`src/rtl/bus_arbiter_2m_pkg.sv`:
```
// Shared definitions for the two-master data-bus arbiter: state encodings,
// arbitration policy codes and the tie-break helper used by the FSM.
package bus_arbiter_2m_pkg;

  typedef enum logic [1:0] {
    ARB_IDLE = 2'd0,
    ARB_GNT0 = 2'd1,
    ARB_GNT1 = 2'd2,
    ARB_TURN = 2'd3
  } arb_state_e;

  localparam int ARB_RR    = 0;
  localparam int ARB_FIXED = 1;

  localparam int BUS_AW = 8;
  localparam int BUS_DW = 8;

  // Picks the next owner from the raw requests; last_owner breaks round-robin
  // ties, starved lets master 1 win a fixed-priority tie.
  function automatic arb_state_e arbitrate(
    input logic req0,
    input logic req1,
    input logic last_owner,
    input logic fixed_mode,
    input logic starved
  );
    arb_state_e nxt;
    if (req0 && req1) begin
      if (fixed_mode) begin
        nxt = starved ? ARB_GNT1 : ARB_GNT0;
      end else begin
        nxt = last_owner ? ARB_GNT0 : ARB_GNT1;
      end
    end else if (req0) begin
      nxt = ARB_GNT0;
    end else if (req1) begin
      nxt = ARB_GNT1;
    end else begin
      nxt = ARB_IDLE;
    end
    return nxt;
  endfunction

endpackage

```
`src/rtl/bus_mux_2m.sv`:
```
// Combinational AND-OR slave mux: only the granted master's fields reach the
// slave bus, and everything is zero when nobody holds a grant.
module bus_mux_2m
  import bus_arbiter_2m_pkg::*;
(
  input  logic              grant0,
  input  logic              grant1,
  input  logic [BUS_AW-1:0] m0_addr,
  input  logic              m0_wr,
  input  logic              m0_rd,
  input  logic [BUS_DW-1:0] m0_data,
  input  logic [BUS_AW-1:0] m1_addr,
  input  logic              m1_wr,
  input  logic              m1_rd,
  input  logic [BUS_DW-1:0] m1_data,
  output logic [BUS_AW-1:0] s_addr,
  output logic              s_wr,
  output logic              s_rd,
  output logic [BUS_DW-1:0] s_data
);

  assign s_addr = ({BUS_AW{grant0}} & m0_addr) | ({BUS_AW{grant1}} & m1_addr);
  assign s_data = ({BUS_DW{grant0}} & m0_data) | ({BUS_DW{grant1}} & m1_data);
  assign s_wr   = (grant0 & m0_wr) | (grant1 & m1_wr);
  assign s_rd   = (grant0 & m0_rd) | (grant1 & m1_rd);

endmodule

```
`src/rtl/bus_arbiter_2m.sv`:
```
// Two-master data-memory bus arbiter: ownership FSM with optional turnaround,
// starvation escape for master 1 in fixed-priority mode, and strobe-violation flag.
module bus_arbiter_2m
  import bus_arbiter_2m_pkg::*;
#(
  parameter int         PRIORITY_MODE = 0,
  parameter int         TURNAROUND    = 1,
  parameter logic [7:0] MAX_WAIT      = 8'd255
) (
  input  logic              clk,
  input  logic              rst,
  input  logic              m0_bus_req,
  output logic              m0_bus_grant,
  input  logic [BUS_AW-1:0] m0_mst2slv_addr,
  input  logic              m0_mst2slv_wr,
  input  logic              m0_mst2slv_rd,
  input  logic [BUS_DW-1:0] m0_mst2slv_data,
  output logic [BUS_DW-1:0] m0_slv2mst_data,
  input  logic              m1_bus_req,
  output logic              m1_bus_grant,
  input  logic [BUS_AW-1:0] m1_mst2slv_addr,
  input  logic              m1_mst2slv_wr,
  input  logic              m1_mst2slv_rd,
  input  logic [BUS_DW-1:0] m1_mst2slv_data,
  output logic [BUS_DW-1:0] m1_slv2mst_data,
  output logic [BUS_AW-1:0] s_mst2slv_addr,
  output logic              s_mst2slv_wr,
  output logic              s_mst2slv_rd,
  output logic [BUS_DW-1:0] s_mst2slv_data,
  input  logic [BUS_DW-1:0] s_slv2mst_data,
  output logic              bus_err,
  output logic [1:0]        arb_state
);

  localparam logic FIXED_MODE = (PRIORITY_MODE == ARB_FIXED);
  localparam logic USE_TURN   = (TURNAROUND == 1);

  arb_state_e state_q, state_d;
  logic       last_owner_q, last_owner_d;
  logic [7:0] starve_cnt_q, starve_cnt_d;
  logic       bus_err_q, bus_err_d;
  logic       starved_s;

  assign starved_s = (starve_cnt_q == MAX_WAIT);

  // Next-state and last-owner logic; an owner is never preempted while requesting.
  always_comb begin
    state_d      = state_q;
    last_owner_d = last_owner_q;
    case (state_q)
      ARB_IDLE, ARB_TURN: begin
        state_d = arbitrate(m0_bus_req, m1_bus_req, last_owner_q, FIXED_MODE, starved_s);
      end
      ARB_GNT0: begin
        if (!m0_bus_req) begin
          last_owner_d = 1'b0;
          if (USE_TURN) begin
            state_d = ARB_TURN;
          end else begin
            state_d = arbitrate(1'b0, m1_bus_req, 1'b0, FIXED_MODE, starved_s);
          end
        end else begin
          state_d = ARB_GNT0;
        end
      end
      ARB_GNT1: begin
        if (!m1_bus_req) begin
          last_owner_d = 1'b1;
          if (USE_TURN) begin
            state_d = ARB_TURN;
          end else begin
            state_d = arbitrate(m0_bus_req, 1'b0, 1'b1, FIXED_MODE, starved_s);
          end
        end else begin
          state_d = ARB_GNT1;
        end
      end
      default: begin
        state_d = ARB_IDLE;
      end
    endcase
  end

  // Starvation counter: counts master 1 waiting cycles, saturating at MAX_WAIT.
  always_comb begin
    starve_cnt_d = starve_cnt_q;
    if (!FIXED_MODE) begin
      starve_cnt_d = 8'd0;
    end else if (!m1_bus_req) begin
      starve_cnt_d = 8'd0;
    end else if ((state_q == ARB_GNT1) || (state_d == ARB_GNT1)) begin
      starve_cnt_d = 8'd0;
    end else if (starved_s) begin
      starve_cnt_d = starve_cnt_q;
    end else begin
      starve_cnt_d = starve_cnt_q + 8'd1;
    end
  end

  // A strobe from a master that does not currently own the bus is a violation.
  always_comb begin
    bus_err_d = 1'b0;
    if (((m0_mst2slv_wr | m0_mst2slv_rd) && (state_q != ARB_GNT0)) ||
        ((m1_mst2slv_wr | m1_mst2slv_rd) && (state_q != ARB_GNT1))) begin
      bus_err_d = 1'b1;
    end else begin
      bus_err_d = 1'b0;
    end
  end

  // State registers; last_owner resets to 1 so master 0 wins the first tie.
  always_ff @(posedge clk or posedge rst) begin
    if (rst) begin
      state_q      <= ARB_IDLE;
      last_owner_q <= 1'b1;
      starve_cnt_q <= 8'd0;
      bus_err_q    <= 1'b0;
    end else begin
      state_q      <= state_d;
      last_owner_q <= last_owner_d;
      starve_cnt_q <= starve_cnt_d;
      bus_err_q    <= bus_err_d;
    end
  end

  assign m0_bus_grant    = (state_q == ARB_GNT0);
  assign m1_bus_grant    = (state_q == ARB_GNT1);
  assign arb_state       = state_q;
  assign bus_err         = bus_err_q;
  assign m0_slv2mst_data = s_slv2mst_data;
  assign m1_slv2mst_data = s_slv2mst_data;

  bus_mux_2m u_mux (
    .grant0  (m0_bus_grant),
    .grant1  (m1_bus_grant),
    .m0_addr (m0_mst2slv_addr),
    .m0_wr   (m0_mst2slv_wr),
    .m0_rd   (m0_mst2slv_rd),
    .m0_data (m0_mst2slv_data),
    .m1_addr (m1_mst2slv_addr),
    .m1_wr   (m1_mst2slv_wr),
    .m1_rd   (m1_mst2slv_rd),
    .m1_data (m1_mst2slv_data),
    .s_addr  (s_mst2slv_addr),
    .s_wr    (s_mst2slv_wr),
    .s_rd    (s_mst2slv_rd),
    .s_data  (s_mst2slv_data)
  );

endmodule

```
`config.mk`:
```
export PLATFORM = ihp-sg13g2
export DESIGN_NAME = bus_arbiter_2m
export DESIGN_NICKNAME = d
export VERILOG_FILES = /design/src/rtl/bus_arbiter_2m_pkg.sv /design/src/rtl/bus_mux_2m.sv /design/src/rtl/bus_arbiter_2m.sv
export SDC_FILE = /design/constraint.sdc
export NUM_CORES = 1
export LEC_CHECK = 0
export CAP_MARGIN = 20
export CORE_AREA = 20 20 83 86
export CTS_BUF_LIST = sg13g2_buf_16
export CTS_CLUSTER_DIAMETER = 40
export DETAILED_ROUTE_END_ITERATION = 10
export DIE_AREA = 0 0 103 106
export DONT_BUFFER_PORTS = 1
export GPL_ROUTABILITY_DRIVEN = 0
export PLACE_DENSITY = 0.35
export SYNTH_ARGS = -nofsm -noshare
export SYNTH_HDL_FRONTEND = slang
export SYNTH_HIERARCHICAL = 1
export SYNTH_SLANG_ARGS = --single-unit
```
`constraint.sdc`:
```
create_clock -name clk -period 2.01 [get_ports clk]
set_input_delay 0.1005 -clock clk [delete_from_list [all_inputs] [get_ports clk]]
set_output_delay 0.1005 -clock clk [all_outputs]
set_load 0.005 [all_outputs]
```
# Word level (Yosys, flattened, before mapping)
# Cells that the tools add are included.
[totals]
regBits = 4
output_inout_bits = 39
wordCells = 43
[op_classes]
n_eq_ne = 7
muxes = 11
bitwise = 14
reduce_logical = 8
[op_table]
columns = ["op", "n"]
rows = [
  ["$and 8x8->8", 4],
  ["$or 8x8->8", 2],
  ["$mux 2", 5],
  ["$ne 2x2->1 const B", 3],
  ["$pmux 2 s3", 1],
  ["$and 1x1->1", 4],
  ["$eq 2x2->1 const B", 2],
  ["$mux 1", 4],
  ["$or 1x1->1", 4],
  ["$logic_and 1x1->1", 3],
  ["$reduce_and 3->1", 1],
  ["$eq 2x1->1 const B", 1],
  ["$logic_not 2->1", 1],
  ["$ne 2x1->1 const B", 1],
  ["$pmux 1 s2", 1],
  ["$reduce_bool 2->1", 1],
  ["$reduce_or 2->1", 1],
  ["$logic_or 1x1->1", 1],
]

# Depth between registers and ports, before layout
# Gate-level depths: netlist of run 1.
[logic_depth]
depth_word = 4
depth_mapped = 6

# Modules after synthesis
# The synthesis of run 1 kept the hierarchy.
[modules_own_cells]
columns = ["module", "instances", "cells_each", "area_each_um2"]
rows = [
  ["bus_arbiter_2m", 1, 40, 500.7],
  ["bus_mux_2m", 1, 40, 474.7],
]

# Worst setup path before layout of run 1
# OpenSTA, ideal clock, no wires.
[synth_timing]
path_type = "reg2out"
from = "register state_q[1] (netlist: arb_state[1])"
to = "output port s_mst2slv_data[5]"
t_arrival_ns = 0.628
required_time_ns = 1.910
setup_slack_ns = 1.282
stages_incl_launch_ff = 7
path_buffers = 2
cell_sequence = "dfrbpq_1 -> nand2b_2 -> inv_4 -> buf_16 -> buf_16 -> a22oi_1 -> inv_1"
[synth_via]
elab_chain_cells = 3
word_cells_on_any_way = 5
cone_classes = "2 x eq/ne; 3 x bitwise"
[synth_rtl]
columns = ["element", "line", "text"]
rows = [
  ["from (decl)", "bus_arbiter_2m.sv:38", "arb_state_e state_q, state_d;"],
  ["from (signal assigned)", "bus_arbiter_2m.sv:119", "state_q <= state_d;"],
  ["$eq 2x1->1", "bus_arbiter_2m.sv:126", "assign m0_bus_grant = (state_q == ARB_GNT0);"],
  ["named net m0_bus_grant", "bus_arbiter_2m.sv:13", "output logic m0_bus_grant,"],
  ["$and 8x8->8", "bus_mux_2m.sv:23", "assign s_data = ({BUS_DW{grant0}} & m0_data) | ({BUS_DW{grant1}} & m1_data);"],
  ["$or 8x8->8", "bus_mux_2m.sv:23", ""],
  ["to (decl)", "bus_arbiter_2m.sv:29", "output logic [BUS_DW-1:0] s_mst2slv_data,"],
]
# The timed path passes the listed nets, and every way through them passes these cells.

# Final worst setup path of run 1
[layout_timing]
from = "register state_q[0] (netlist: arb_state[0])"
to = "output port s_mst2slv_addr[5]"
[layout_via]
elab_chain_cells = 3
word_cells_on_any_way = 5
cone_classes = "2 x eq/ne; 3 x bitwise"
[layout_rtl]
columns = ["element", "line", "text"]
rows = [
  ["$eq 2x2->1", "bus_arbiter_2m.sv:127", "assign m1_bus_grant = (state_q == ARB_GNT1);"],
  ["named net m1_bus_grant", "bus_arbiter_2m.sv:20", "output logic m1_bus_grant,"],
  ["$and 8x8->8", "bus_mux_2m.sv:22", "assign s_addr = ({BUS_AW{grant0}} & m0_addr) | ({BUS_AW{grant1}} & m1_addr);"],
  ["$or 8x8->8", "bus_mux_2m.sv:22", ""],
  ["to (decl)", "bus_arbiter_2m.sv:26", "output logic [BUS_AW-1:0] s_mst2slv_addr,"],
]
# The timed path passes the listed nets, and every way through them passes these cells.

==> metrics, run 1 <==
hold crit path type primary input to register; Die Wd just over 100 um; PortBufs 0; worst-path fanout max 8; status finished, final reports clean; Worst-Margin Slew 0.137 ns; Mean Syn Cell Area 12.2 um^2; final worst slack 0.858 ns; ANT nets after route 0; row cnt 16; Startpoint Class register; pins over their fanout limit 0; drt drc 0; n_diodes 0; biggest area consumer among synthesized cells a22oi_1; CTS buffer count 3; fill count 267; Area Overhead vs Synth -13.6%; synth cell count leaders 20 x inv_1, 19 x a22oi_1, 16 x buf_1; DR pass1 iterations 3; post-synth cell types 13; required time worst endpoint 1.91 ns; part of the cycle the worst path needs 57.3%; fin cells 67; later-pin clock latency in the skew report 0.11 ns; synthesized instance count 80; YS warnings 4; die area 0.0109 mm^2; share of layout cells above drive strength 1 10.4%; Yosys top cell area share between 20% and 30%; clock root cell buf_16; post-CTS setup repair buffer count 0; HPWL Detailed about 2.3 mm; largest net degree at the start of global routing 9; #FFs+latches synth 4; DR WL/cell 38.5 um; first-pass GRT wire length 3.68 mm; Resize count post-CTS 0; pre-CTS setup slack 0.971 ns; syn_nets 128; RSZ-0062 raised after global routing false; drt total wl between 2 and 3 mm; vias per cell 6.57; CTS tree done; predominant post-synthesis flop cell dfrbpq_1; Max Slew Vio Count 0; DRT iter0 DRCs 22; Layout Skew 0.000156 ns; leak pwr 189 nW; Core Area 0.00377 mm^2; Total Routing Usage GR 3.27%; dominant cells by area after synthesis a22oi_1 21%, dfrbpq_1 20%, buf_16 19%, buf_1 12%, inv_1 11%; Netlist Area Pre-Place 976 um^2; cell area after layout 844 um^2; Worst Path Arrival roughly 1.1 ns; Sink Count 4; grt total ovfl 0; VDD IR max 1.49 mV; I/O pin cnt 87; via count 440; worst rel slew slack 94.6%; final-report setup violation count 0; Max Freq 0.868 GHz; setup TNS 0 ns; minimum clock period 1.15 ns; Setup CP Type register to primary output; final hold vios 0; placed cells 64; Min Hold Slack 0.113 ns; H-tree levels 1; Post-DP Area 708 um^2; Final nets 117; Starting Density between 20 and 30%; # Taps 0; antenna violations before repair 0; clock transition at the registers of the reported paths 0.02 ns; hold buffer count at CTS 0; vias in the first global route ~480; Longest Clk Path Bufs 2; most numerous cell in the Yosys netlist inv_1; Max-Cap Viols 0; Seq/Total Area, Yosys 20.1%; pwr dens 831 mW/mm^2; critical path endpoint category primary output; die height 106 um
[cells by family (layout without fill, tap and decap cells)]
group | after synthesis | in the layout | synth area share (%)
AOI/OAI and AO/OA | 27 | 27 | 29.3
and+or+nand+nor | 7 | 7 | 7.07
DFF | 4 | 4 | 20.1
buffers and inverters | 42 | 29 | 43.5
[layer usage]
layer	wire length, um	vias up	GRT usage (%)
Metal5	0	-	0
Metal4	27	0	0.322
Metal3	1240	16	5.83
Metal2	1310	200	7.13
Metal1	-	224	-
[path summary, 6_finish.rpt]
check / end / cells after the start / start / slack [ns]
min in group asynchronous: last_owner_q / 1 / rst / 0.20
max in group asynchronous: arb_state[0] / 1 / rst / 1.79
max reg2reg: bus_err / 4 / arb_state[1] / 1.18
min: arb_state[0] / 1 / m0_bus_req / 0.11
min reg2reg: last_owner_q / 2 / arb_state[0] / 0.35
max: s_mst2slv_addr[5] / 6 / arb_state[0] / 0.86
[registers in the layout (all words and copies together), names as in the netlist]
register and count:
arb_state 2, bus_err 1, last_owner_q 1
[layout make-up]
cell class                 instances  area [um^2]  share of cell area [%]
clock buffer                       3          136                    16.1
inverter                          22          127                    15.1
multi-input combinational         34          356                    42.2
sequential                         4          196                    23.2
timing repair buffer               4         29.0                    3.44
[stage by stage]
step / util (%) / power [W]
finish: 22.4 / 0.000701
global placement: 18.8 / 0.000452
global route: 22.4 / 0.000757
CTS: 22.4 / 0.000709
floorplan: - / 0.000542
detailed placement: 18.8 / 0.000451
[worst max-delay path: stages (launching register included)]
cell and delay [ns]:
dfrbpq_1 0.21, nand2b_2 0.14, inv_2 0.10, buf_1 0.16, buf_1 0.18, a22oi_1 0.08, inv_1 0.06
[power by group]
part	switching, W	internal (W)
logic	0.000176	0.0000964
clock network	0.0000388	0.000216
registers	0.0000227	0.000151
total	0.000238	0.000463
[cell usage in the layout, fill, tap and decap left out]
cell and count:
a21o_1 2, a22oi_1 19, buf_1 4, buf_16 3, dfrbpq_1 4, inv_1 20, inv_2 1, inv_4 1
nand2b_2 2, nor2_1 3, nor2b_1 1, o21ai_1 6, or2_1 1
Note: power is estimated with default switching activity, not from simulation.
==> run 2: changes to the inputs <==
--- a/config.mk
+++ b/config.mk
@@ -13,7 +13,7 @@
 export DIE_AREA = 0 0 103 106
 export DONT_BUFFER_PORTS = 1
 export GPL_ROUTABILITY_DRIVEN = 0
-export PLACE_DENSITY = 0.35
+export PLACE_DENSITY = 0.36
 export SYNTH_ARGS = -nofsm -noshare
 export SYNTH_HDL_FRONTEND = slang
 export SYNTH_HIERARCHICAL = 1
==> constraint.sdc (replaced) <==
create_clock -name clk -period 1.05 [get_ports clk]
set_input_delay 0.0525 -clock clk [delete_from_list [all_inputs] [get_ports clk]]
set_output_delay 0.0525 -clock clk [all_outputs]
set_load 0.005 [all_outputs]
==> run 2 against run 1 <==
  * Design area grew 4.7%
  * Setup slack worse by 0.74 ns
  * Clock skew about the same
  * Largest power group unchanged
  * Largest cell class unchanged
  * Register-to-register slack got worse by 0.89 ns
  * First-iteration DRC count rose by 27%
  * Global-route usage up 0.13 points
  * Via count up 4.3%
  * Die area stayed put
  * Wire length increased by 6.7%
  * Critical path type unchanged
==> metrics, run 2 (synthesis gave the netlist of run 1 again) <==
status finished, final reports clean; clock transition at the registers of the reported paths 0.02 ns (about the same); Sink Count 4 (unchanged); Max-Cap Viols 0 (unchanged); PortBufs 0 (unchanged); cell area after layout 884 um^2 (+4.7%); Setup CP Type register to primary output; setup TNS 0 ns (unchanged); leak pwr 185 nW (-1.8%); share of layout cells above drive strength 1 12.9% (+2.4 points); Worst R2R End bus_err; I/O pin cnt 87 (unchanged); Worst R2R Setup Slack 0.29 ns (-0.89 ns); H-tree levels 1 (unchanged); ANT nets after route 0 (unchanged); pwr dens 1590 mW/mm^2 (+92%); Max Slew Vio Count 0 (unchanged); Min Hold Slack 0.0618 ns (-0.0507 ns); DR WL/cell 39.3 um (+2.1%); CTS buffer count 3 (unchanged); Area Overhead vs Synth -9.48%; clock root cell buf_16; Final nets 120 (+2.6%); # Taps 0 (unchanged); Starting Density 25.9% (unchanged); most frequent cells in the layout 20 x inv_1, 19 x a22oi_1, 6 x o21ai_1; Post-DP Area 748 um^2 (+5.6%); row cnt 16 (unchanged); n_diodes 0 (unchanged); antenna violations before repair 0 (unchanged); Largest register FFs 2 (unchanged); pins over their fanout limit 0 (unchanged); Worst-Margin Slew 0.140 ns (+0.00313 ns); drt drc 0 (unchanged); die area 0.0109 mm^2 (unchanged); Crit. Startpoint arb_state[0]; VDD IR max 4.94 mV (+230%); via count 459 (+4.3%); critical path endpoint category primary output; min-delay src m0_bus_req; post-CTS setup repair buffer count 0 (unchanged); Critical Path, Cell by Cell nand2b_2 > inv_2 > buf_8 > buf_2 > a22oi_1 > inv_1; WP buf/inv 4 (unchanged); final hold vios 0 (unchanged); Util after Layout 23.4% (+1.1 points); worst-path fanout max 8 (unchanged); DRT iter0 DRCs 28 (+27%); vias in the first global route 479 (-0.83%); Core Area 0.00377 mm^2 (unchanged); Top Family by Delay on Critical Path buffers and inverters; reg2reg start arb_state[0]; vias per cell 6.56 (-0.15%); minimum clock period 0.933 ns; HPWL Detailed 2.50 mm (+6.4%); Total Routing Usage GR 3.39% (+0.13 points); Resize count post-CTS 0 (unchanged); worst r2r path cells 4 (unchanged); Die Wd 103 um (unchanged); commonest non-fill, non-tap cell in the layout inv_1; Longest Clk Path Bufs 2 (unchanged); DR pass1 iterations 4 (+1); CP Depth 6 (unchanged); later-pin clock latency in the skew report 0.11 ns (about the same); required time worst endpoint 1.00 ns (-0.91 ns); grt total ovfl 0 (unchanged); Max Freq 1.07 GHz; part of the cycle the worst path needs 88.8%; hold buffer count at CTS 0 (unchanged); RSZ-0062 raised after global routing false; Crit path largest cell delay 0.21 ns (about the same); Layout Skew 0.000188 ns (+0.0000329 ns); first-pass GRT wire length 3.83 mm (+4.1%); Critical Path End s_mst2slv_data[5]; die height 106 um (unchanged); CTS tree done; fill count 275 (+3.0%); slowest CP cell dfrbpq_1; Startpoint Class register; largest net degree at the start of global routing 9 (unchanged); drt total wl 2.75 mm (+6.7%); final-report setup violation count 0 (unchanged); worst rel slew slack 94.4% (-0.12 points); Worst Path Arrival 0.88 ns (-0.17 ns); hold crit path type primary input to register
[run 2: cell types whose count changed in the layout (fill, tap and decap cells not counted), sizes merged]
cell / delta
buf: +3
[run 2: cell type report]
type / count / area [um^2] / share of cell area, %
clock buffer: 3 / 136 / 15.4
inverter: 22 / 127 / 14.4
multi-input combinational: 34 / 356 / 40.2
sequential: 4 / 196 / 22.2
timing repair buffer: 7 / 68.9 / 7.80
[run 2: stage by stage]
step	total power, W	instances	worst slack, ns
after detailed placement	0.000933	67	0.225
after floorplan	0.00104	80	0.370
after CTS	0.00143	70	0.0978
final	0.00141	70	0.117
after global placement	0.000931	67	0.218
after global routing	0.00151	70	0.0282
[run 2: worst min-delay path by stage]
stage | cells after the start | to | slack (ns)
after floorplan | 1 | m0_slv2mst_data[0] | 0.16
after global placement | 0 | m0_slv2mst_data[1] | 0.11
after detailed placement | 0 | m0_slv2mst_data[1] | 0.11
after CTS | 1 | arb_state[0] | 0.06
after global routing | 1 | arb_state[0] | 0.06
final | 1 | arb_state[0] | 0.06
[run 2: report_power, final]
part | internal, W | switching (W)
clock | 0.000414 | 0.0000759
sequential | 0.000289 | 0.0000438
combinational | 0.000238 | 0.000347
total | 0.000940 | 0.000467
[run 2: per-layer routing]
layer	GRT usage, %	wire, um	vias to the layer above
Metal4	0.230	35	0
Metal3	5.73	1190	16
Metal5	0	0	-
Metal2	7.95	1530	212
Metal1	-	-	231
==> run 3: changes to the inputs <==
--- a/config.mk
+++ b/config.mk
@@ -5,6 +5,7 @@
 export SDC_FILE = /design/constraint.sdc
 export NUM_CORES = 1
 export LEC_CHECK = 0
+export ABC_AREA = 1
 export CAP_MARGIN = 20
 export CORE_AREA = 20 20 83 86
 export CTS_BUF_LIST = sg13g2_buf_16
@@ -13,7 +14,7 @@
 export DIE_AREA = 0 0 103 106
 export DONT_BUFFER_PORTS = 1
 export GPL_ROUTABILITY_DRIVEN = 0
-export PLACE_DENSITY = 0.36
+export PLACE_DENSITY = 0.41
 export SYNTH_ARGS = -nofsm -noshare
 export SYNTH_HDL_FRONTEND = slang
 export SYNTH_HIERARCHICAL = 1
==> run 3 against run 2 <==
  * Power grew 2.9%
  * Highest routed layer unchanged
  * Sequential power up 5%
  * Worst hold slack got worse by 0.036 ns
  * Critical path type unchanged
  * Register-to-register slack lost 0.09 ns
  * Combinational power up 3.9%
  * Largest cell class unchanged
  * Fmax shrank 0.67%
  * Clock skew grew 0.00055 ns
  * Synthesized cell count is 25% higher
  * Global-route usage grew 0.14 points
==> metrics, run 3 <==
I/O pin cnt 87 (unchanged); final-report setup violation count 0 (unchanged); Layout Skew 0.000738 ns (+0.000550 ns); Seq/Total Area, Yosys 17.0% (-3.1 points); synthesized instance count 100 (+25%); largest net degree at the start of global routing 9 (unchanged); Core Area 0.00377 mm^2 (unchanged); Sink Count 4 (unchanged); Worst Path Arrival 0.89 ns (about the same); FF/Latch Area 196 um^2 (unchanged); vias in the first global route 498 (+4.0%); setup TNS 0 ns (unchanged); antenna violations before repair 0 (unchanged); hold crit path type primary input to register; Largest register FFs 2 (unchanged); Total Power 0.00145 W (+2.9%); WL Metal4 44 um (+26%); Mean Syn Cell Area 11.5 um^2 (-5.6%); die area 0.0109 mm^2 (unchanged); minimum clock period 0.939 ns (+0.00628 ns); area of the multi-input gates 626 um^2 (+76%); via count 485 (+5.7%); first-pass GRT wire length 3.92 mm (+2.5%); Total Routing Usage GR 3.54% (+0.14 points); pins over their fanout limit 0 (unchanged); Netlist Area Pre-Place 0.00115 mm^2 (+18%); Die Wd 103 um (unchanged); YS warnings 4 (unchanged); Starting Density 30.5% (+4.7 points); Metal2 wire length 1.50 mm (-2.0%); hold buffer count at CTS 0 (unchanged); placed cells 87 (+30%); #FFs+latches synth 4 (unchanged); H-tree levels 1 (unchanged); worst rel slew slack 94.0% (-0.45 points); part of the cycle the worst path needs 89.4% (+0.60 points); Max-Cap Viols 0 (unchanged); CTS tree done; die height 106 um (unchanged); Startpoint Class register; Worst-Margin Slew 0.151 ns (+0.0114 ns); detailed-routed wire length on Metal3 1.31 mm (+10%); fill count 276 (+0.36%); pre-CTS setup slack 0.155 ns (-0.0694 ns); row cnt 16 (unchanged); Yosys top cell area share 21.7% (+0.60 points); DRT iter0 DRCs 12 (-57%); DR WL/cell 31.7 um (-19%); status finished, final reports clean; n_diodes 0 (unchanged); later-pin clock latency in the skew report 0.12 ns (about the same); CTS buffer count 3 (unchanged); commonest non-fill, non-tap cell in the layout nand2_1; drt drc 0 (unchanged); final hold vios 0 (unchanged); DR pass1 iterations 4 (unchanged); Max Freq 1.06 GHz (-0.67%); Max Slew Vio Count 0 (unchanged); clock transition at the registers of the reported paths 0.02 ns (about the same); vias per cell 5.39 (-18%); syn_nets 148 (+16%); most frequent cells in the layout 34 x nand2_1, 23 x nand2_2, 6 x inv_1; # Taps 0 (unchanged); final worst slack 0.111 ns (-0.00628 ns); fin cells 90 (+29%); VDD IR max 4.25 mV (-14%); synth cell count leaders 34 x nand2_1, 23 x nand2_2, 16 x buf_1; ANT nets after route 0 (unchanged); clock root cell buf_16; most numerous cell in the Yosys netlist nand2_1; biggest area consumer among synthesized cells nand2_2; grt total ovfl 0 (unchanged); worst-path fanout max 8 (unchanged); predominant post-synthesis flop cell dfrbpq_1; Setup CP Type register to primary output; post-synth cell types 13 (unchanged); RSZ-0062 raised after global routing false; Longest Clk Path Bufs 2 (unchanged); Area Overhead vs Synth -8.98%; Min Hold Slack 0.0262 ns (-0.0356 ns); drt total wl 2.85 mm (+3.7%); dominant cells by area after synthesis nand2_2 22%, nand2_1 21%, dfrbpq_1 17%, buf_16 16%, buf_1 10%; PortBufs 0 (unchanged); HPWL Detailed 2.63 mm (+5.2%); required time worst endpoint 1.00 ns (about the same); share of layout cells above drive strength 1 34.4% (+22 points); critical path endpoint category primary output; Final nets 140 (+17%); leak pwr 175 nW (-5.7%); pwr dens 1380 mW/mm^2 (-13%)
## run 3: cell count changes after synthesis, moves of 2 or more
cell,before,now
nand2_1,0,34
o21ai_1,6,3
nand2b_2,2,0
a22oi_1,19,2
nand3_1,0,3
nand2_2,0,23
inv_1,20,6
## run 3: critical path, cell delays in order (launching register included)
cell and delay, ns:
dfrbpq_1 0.23, inv_1 0.07, nor2_1 0.08, buf_2 0.16, buf_2 0.14, nand2_2 0.05, nand2_2 0.04
## run 3: metal layers
layer	global-route usage, %	part of all wire, %	vias up
Metal1	-	-	269
Metal2	8.78	52	210
Metal3	5.76	46	6
Metal4	0.0460	1.5	0
Metal5	0	0	-
## run 3: repair_timing
action	CTS	global route
endpoints found under the setup margin	0	8
resized for setup	0	2
setup buffers	0	0
## run 3: layout make-up
| class | instances | area share (%) |
|---|---|---|
| Sequential cell | 4 | 18.7 |
| Inverter | 6 | 3.11 |
| Clock buffer | 3 | 13.0 |
| Timing Repair Buffer | 7 | 5.54 |
| Multi-Input combinational cell | 70 | 59.7 |
## run 3: final timing paths
| kind | start | end | slack, ns | cells after the start |
|---|---|---|---|---|
| hold reg to reg | last_owner_q | last_owner_q | 0.30 | 2 |
| min in group asynchronous | rst | bus_err | 0.14 | 1 |
| max in group asynchronous | rst | arb_state[0] | 0.89 | 1 |
| hold / removal | m1_bus_req | arb_state[0] | 0.03 | 1 |
| setup / recovery | arb_state[1] | s_mst2slv_addr[4] | 0.11 | 6 |
| setup reg to reg | arb_state[1] | bus_err | 0.20 | 5 |
## run 3: cell families after synthesis
family | synth area share, %
AND/OR/NAND/NOR | 47.7
buffers and inverters | 28.7
AO/OA/AOI/OAI | 5.35
flip-flops | 17.0
XOR/XNOR | 1.26
## run 3: stage by stage
stage	util (%)	instance area, um^2
6_report	27.8	1050
5_1_grt	27.8	1050
4_1_cts	27.7	1050
3_5_place_dp	24.1	909
3_3_place_gp	24.1	909
2_1_floorplan	-	1150
## run 3: report_power, final
| part | switching [W] | internal (W) |
|---|---|---|
| clock | 0.0000787 | 0.000414 |
| sequential | 0.0000477 | 0.000300 |
| combinational | 0.000394 | 0.000214 |
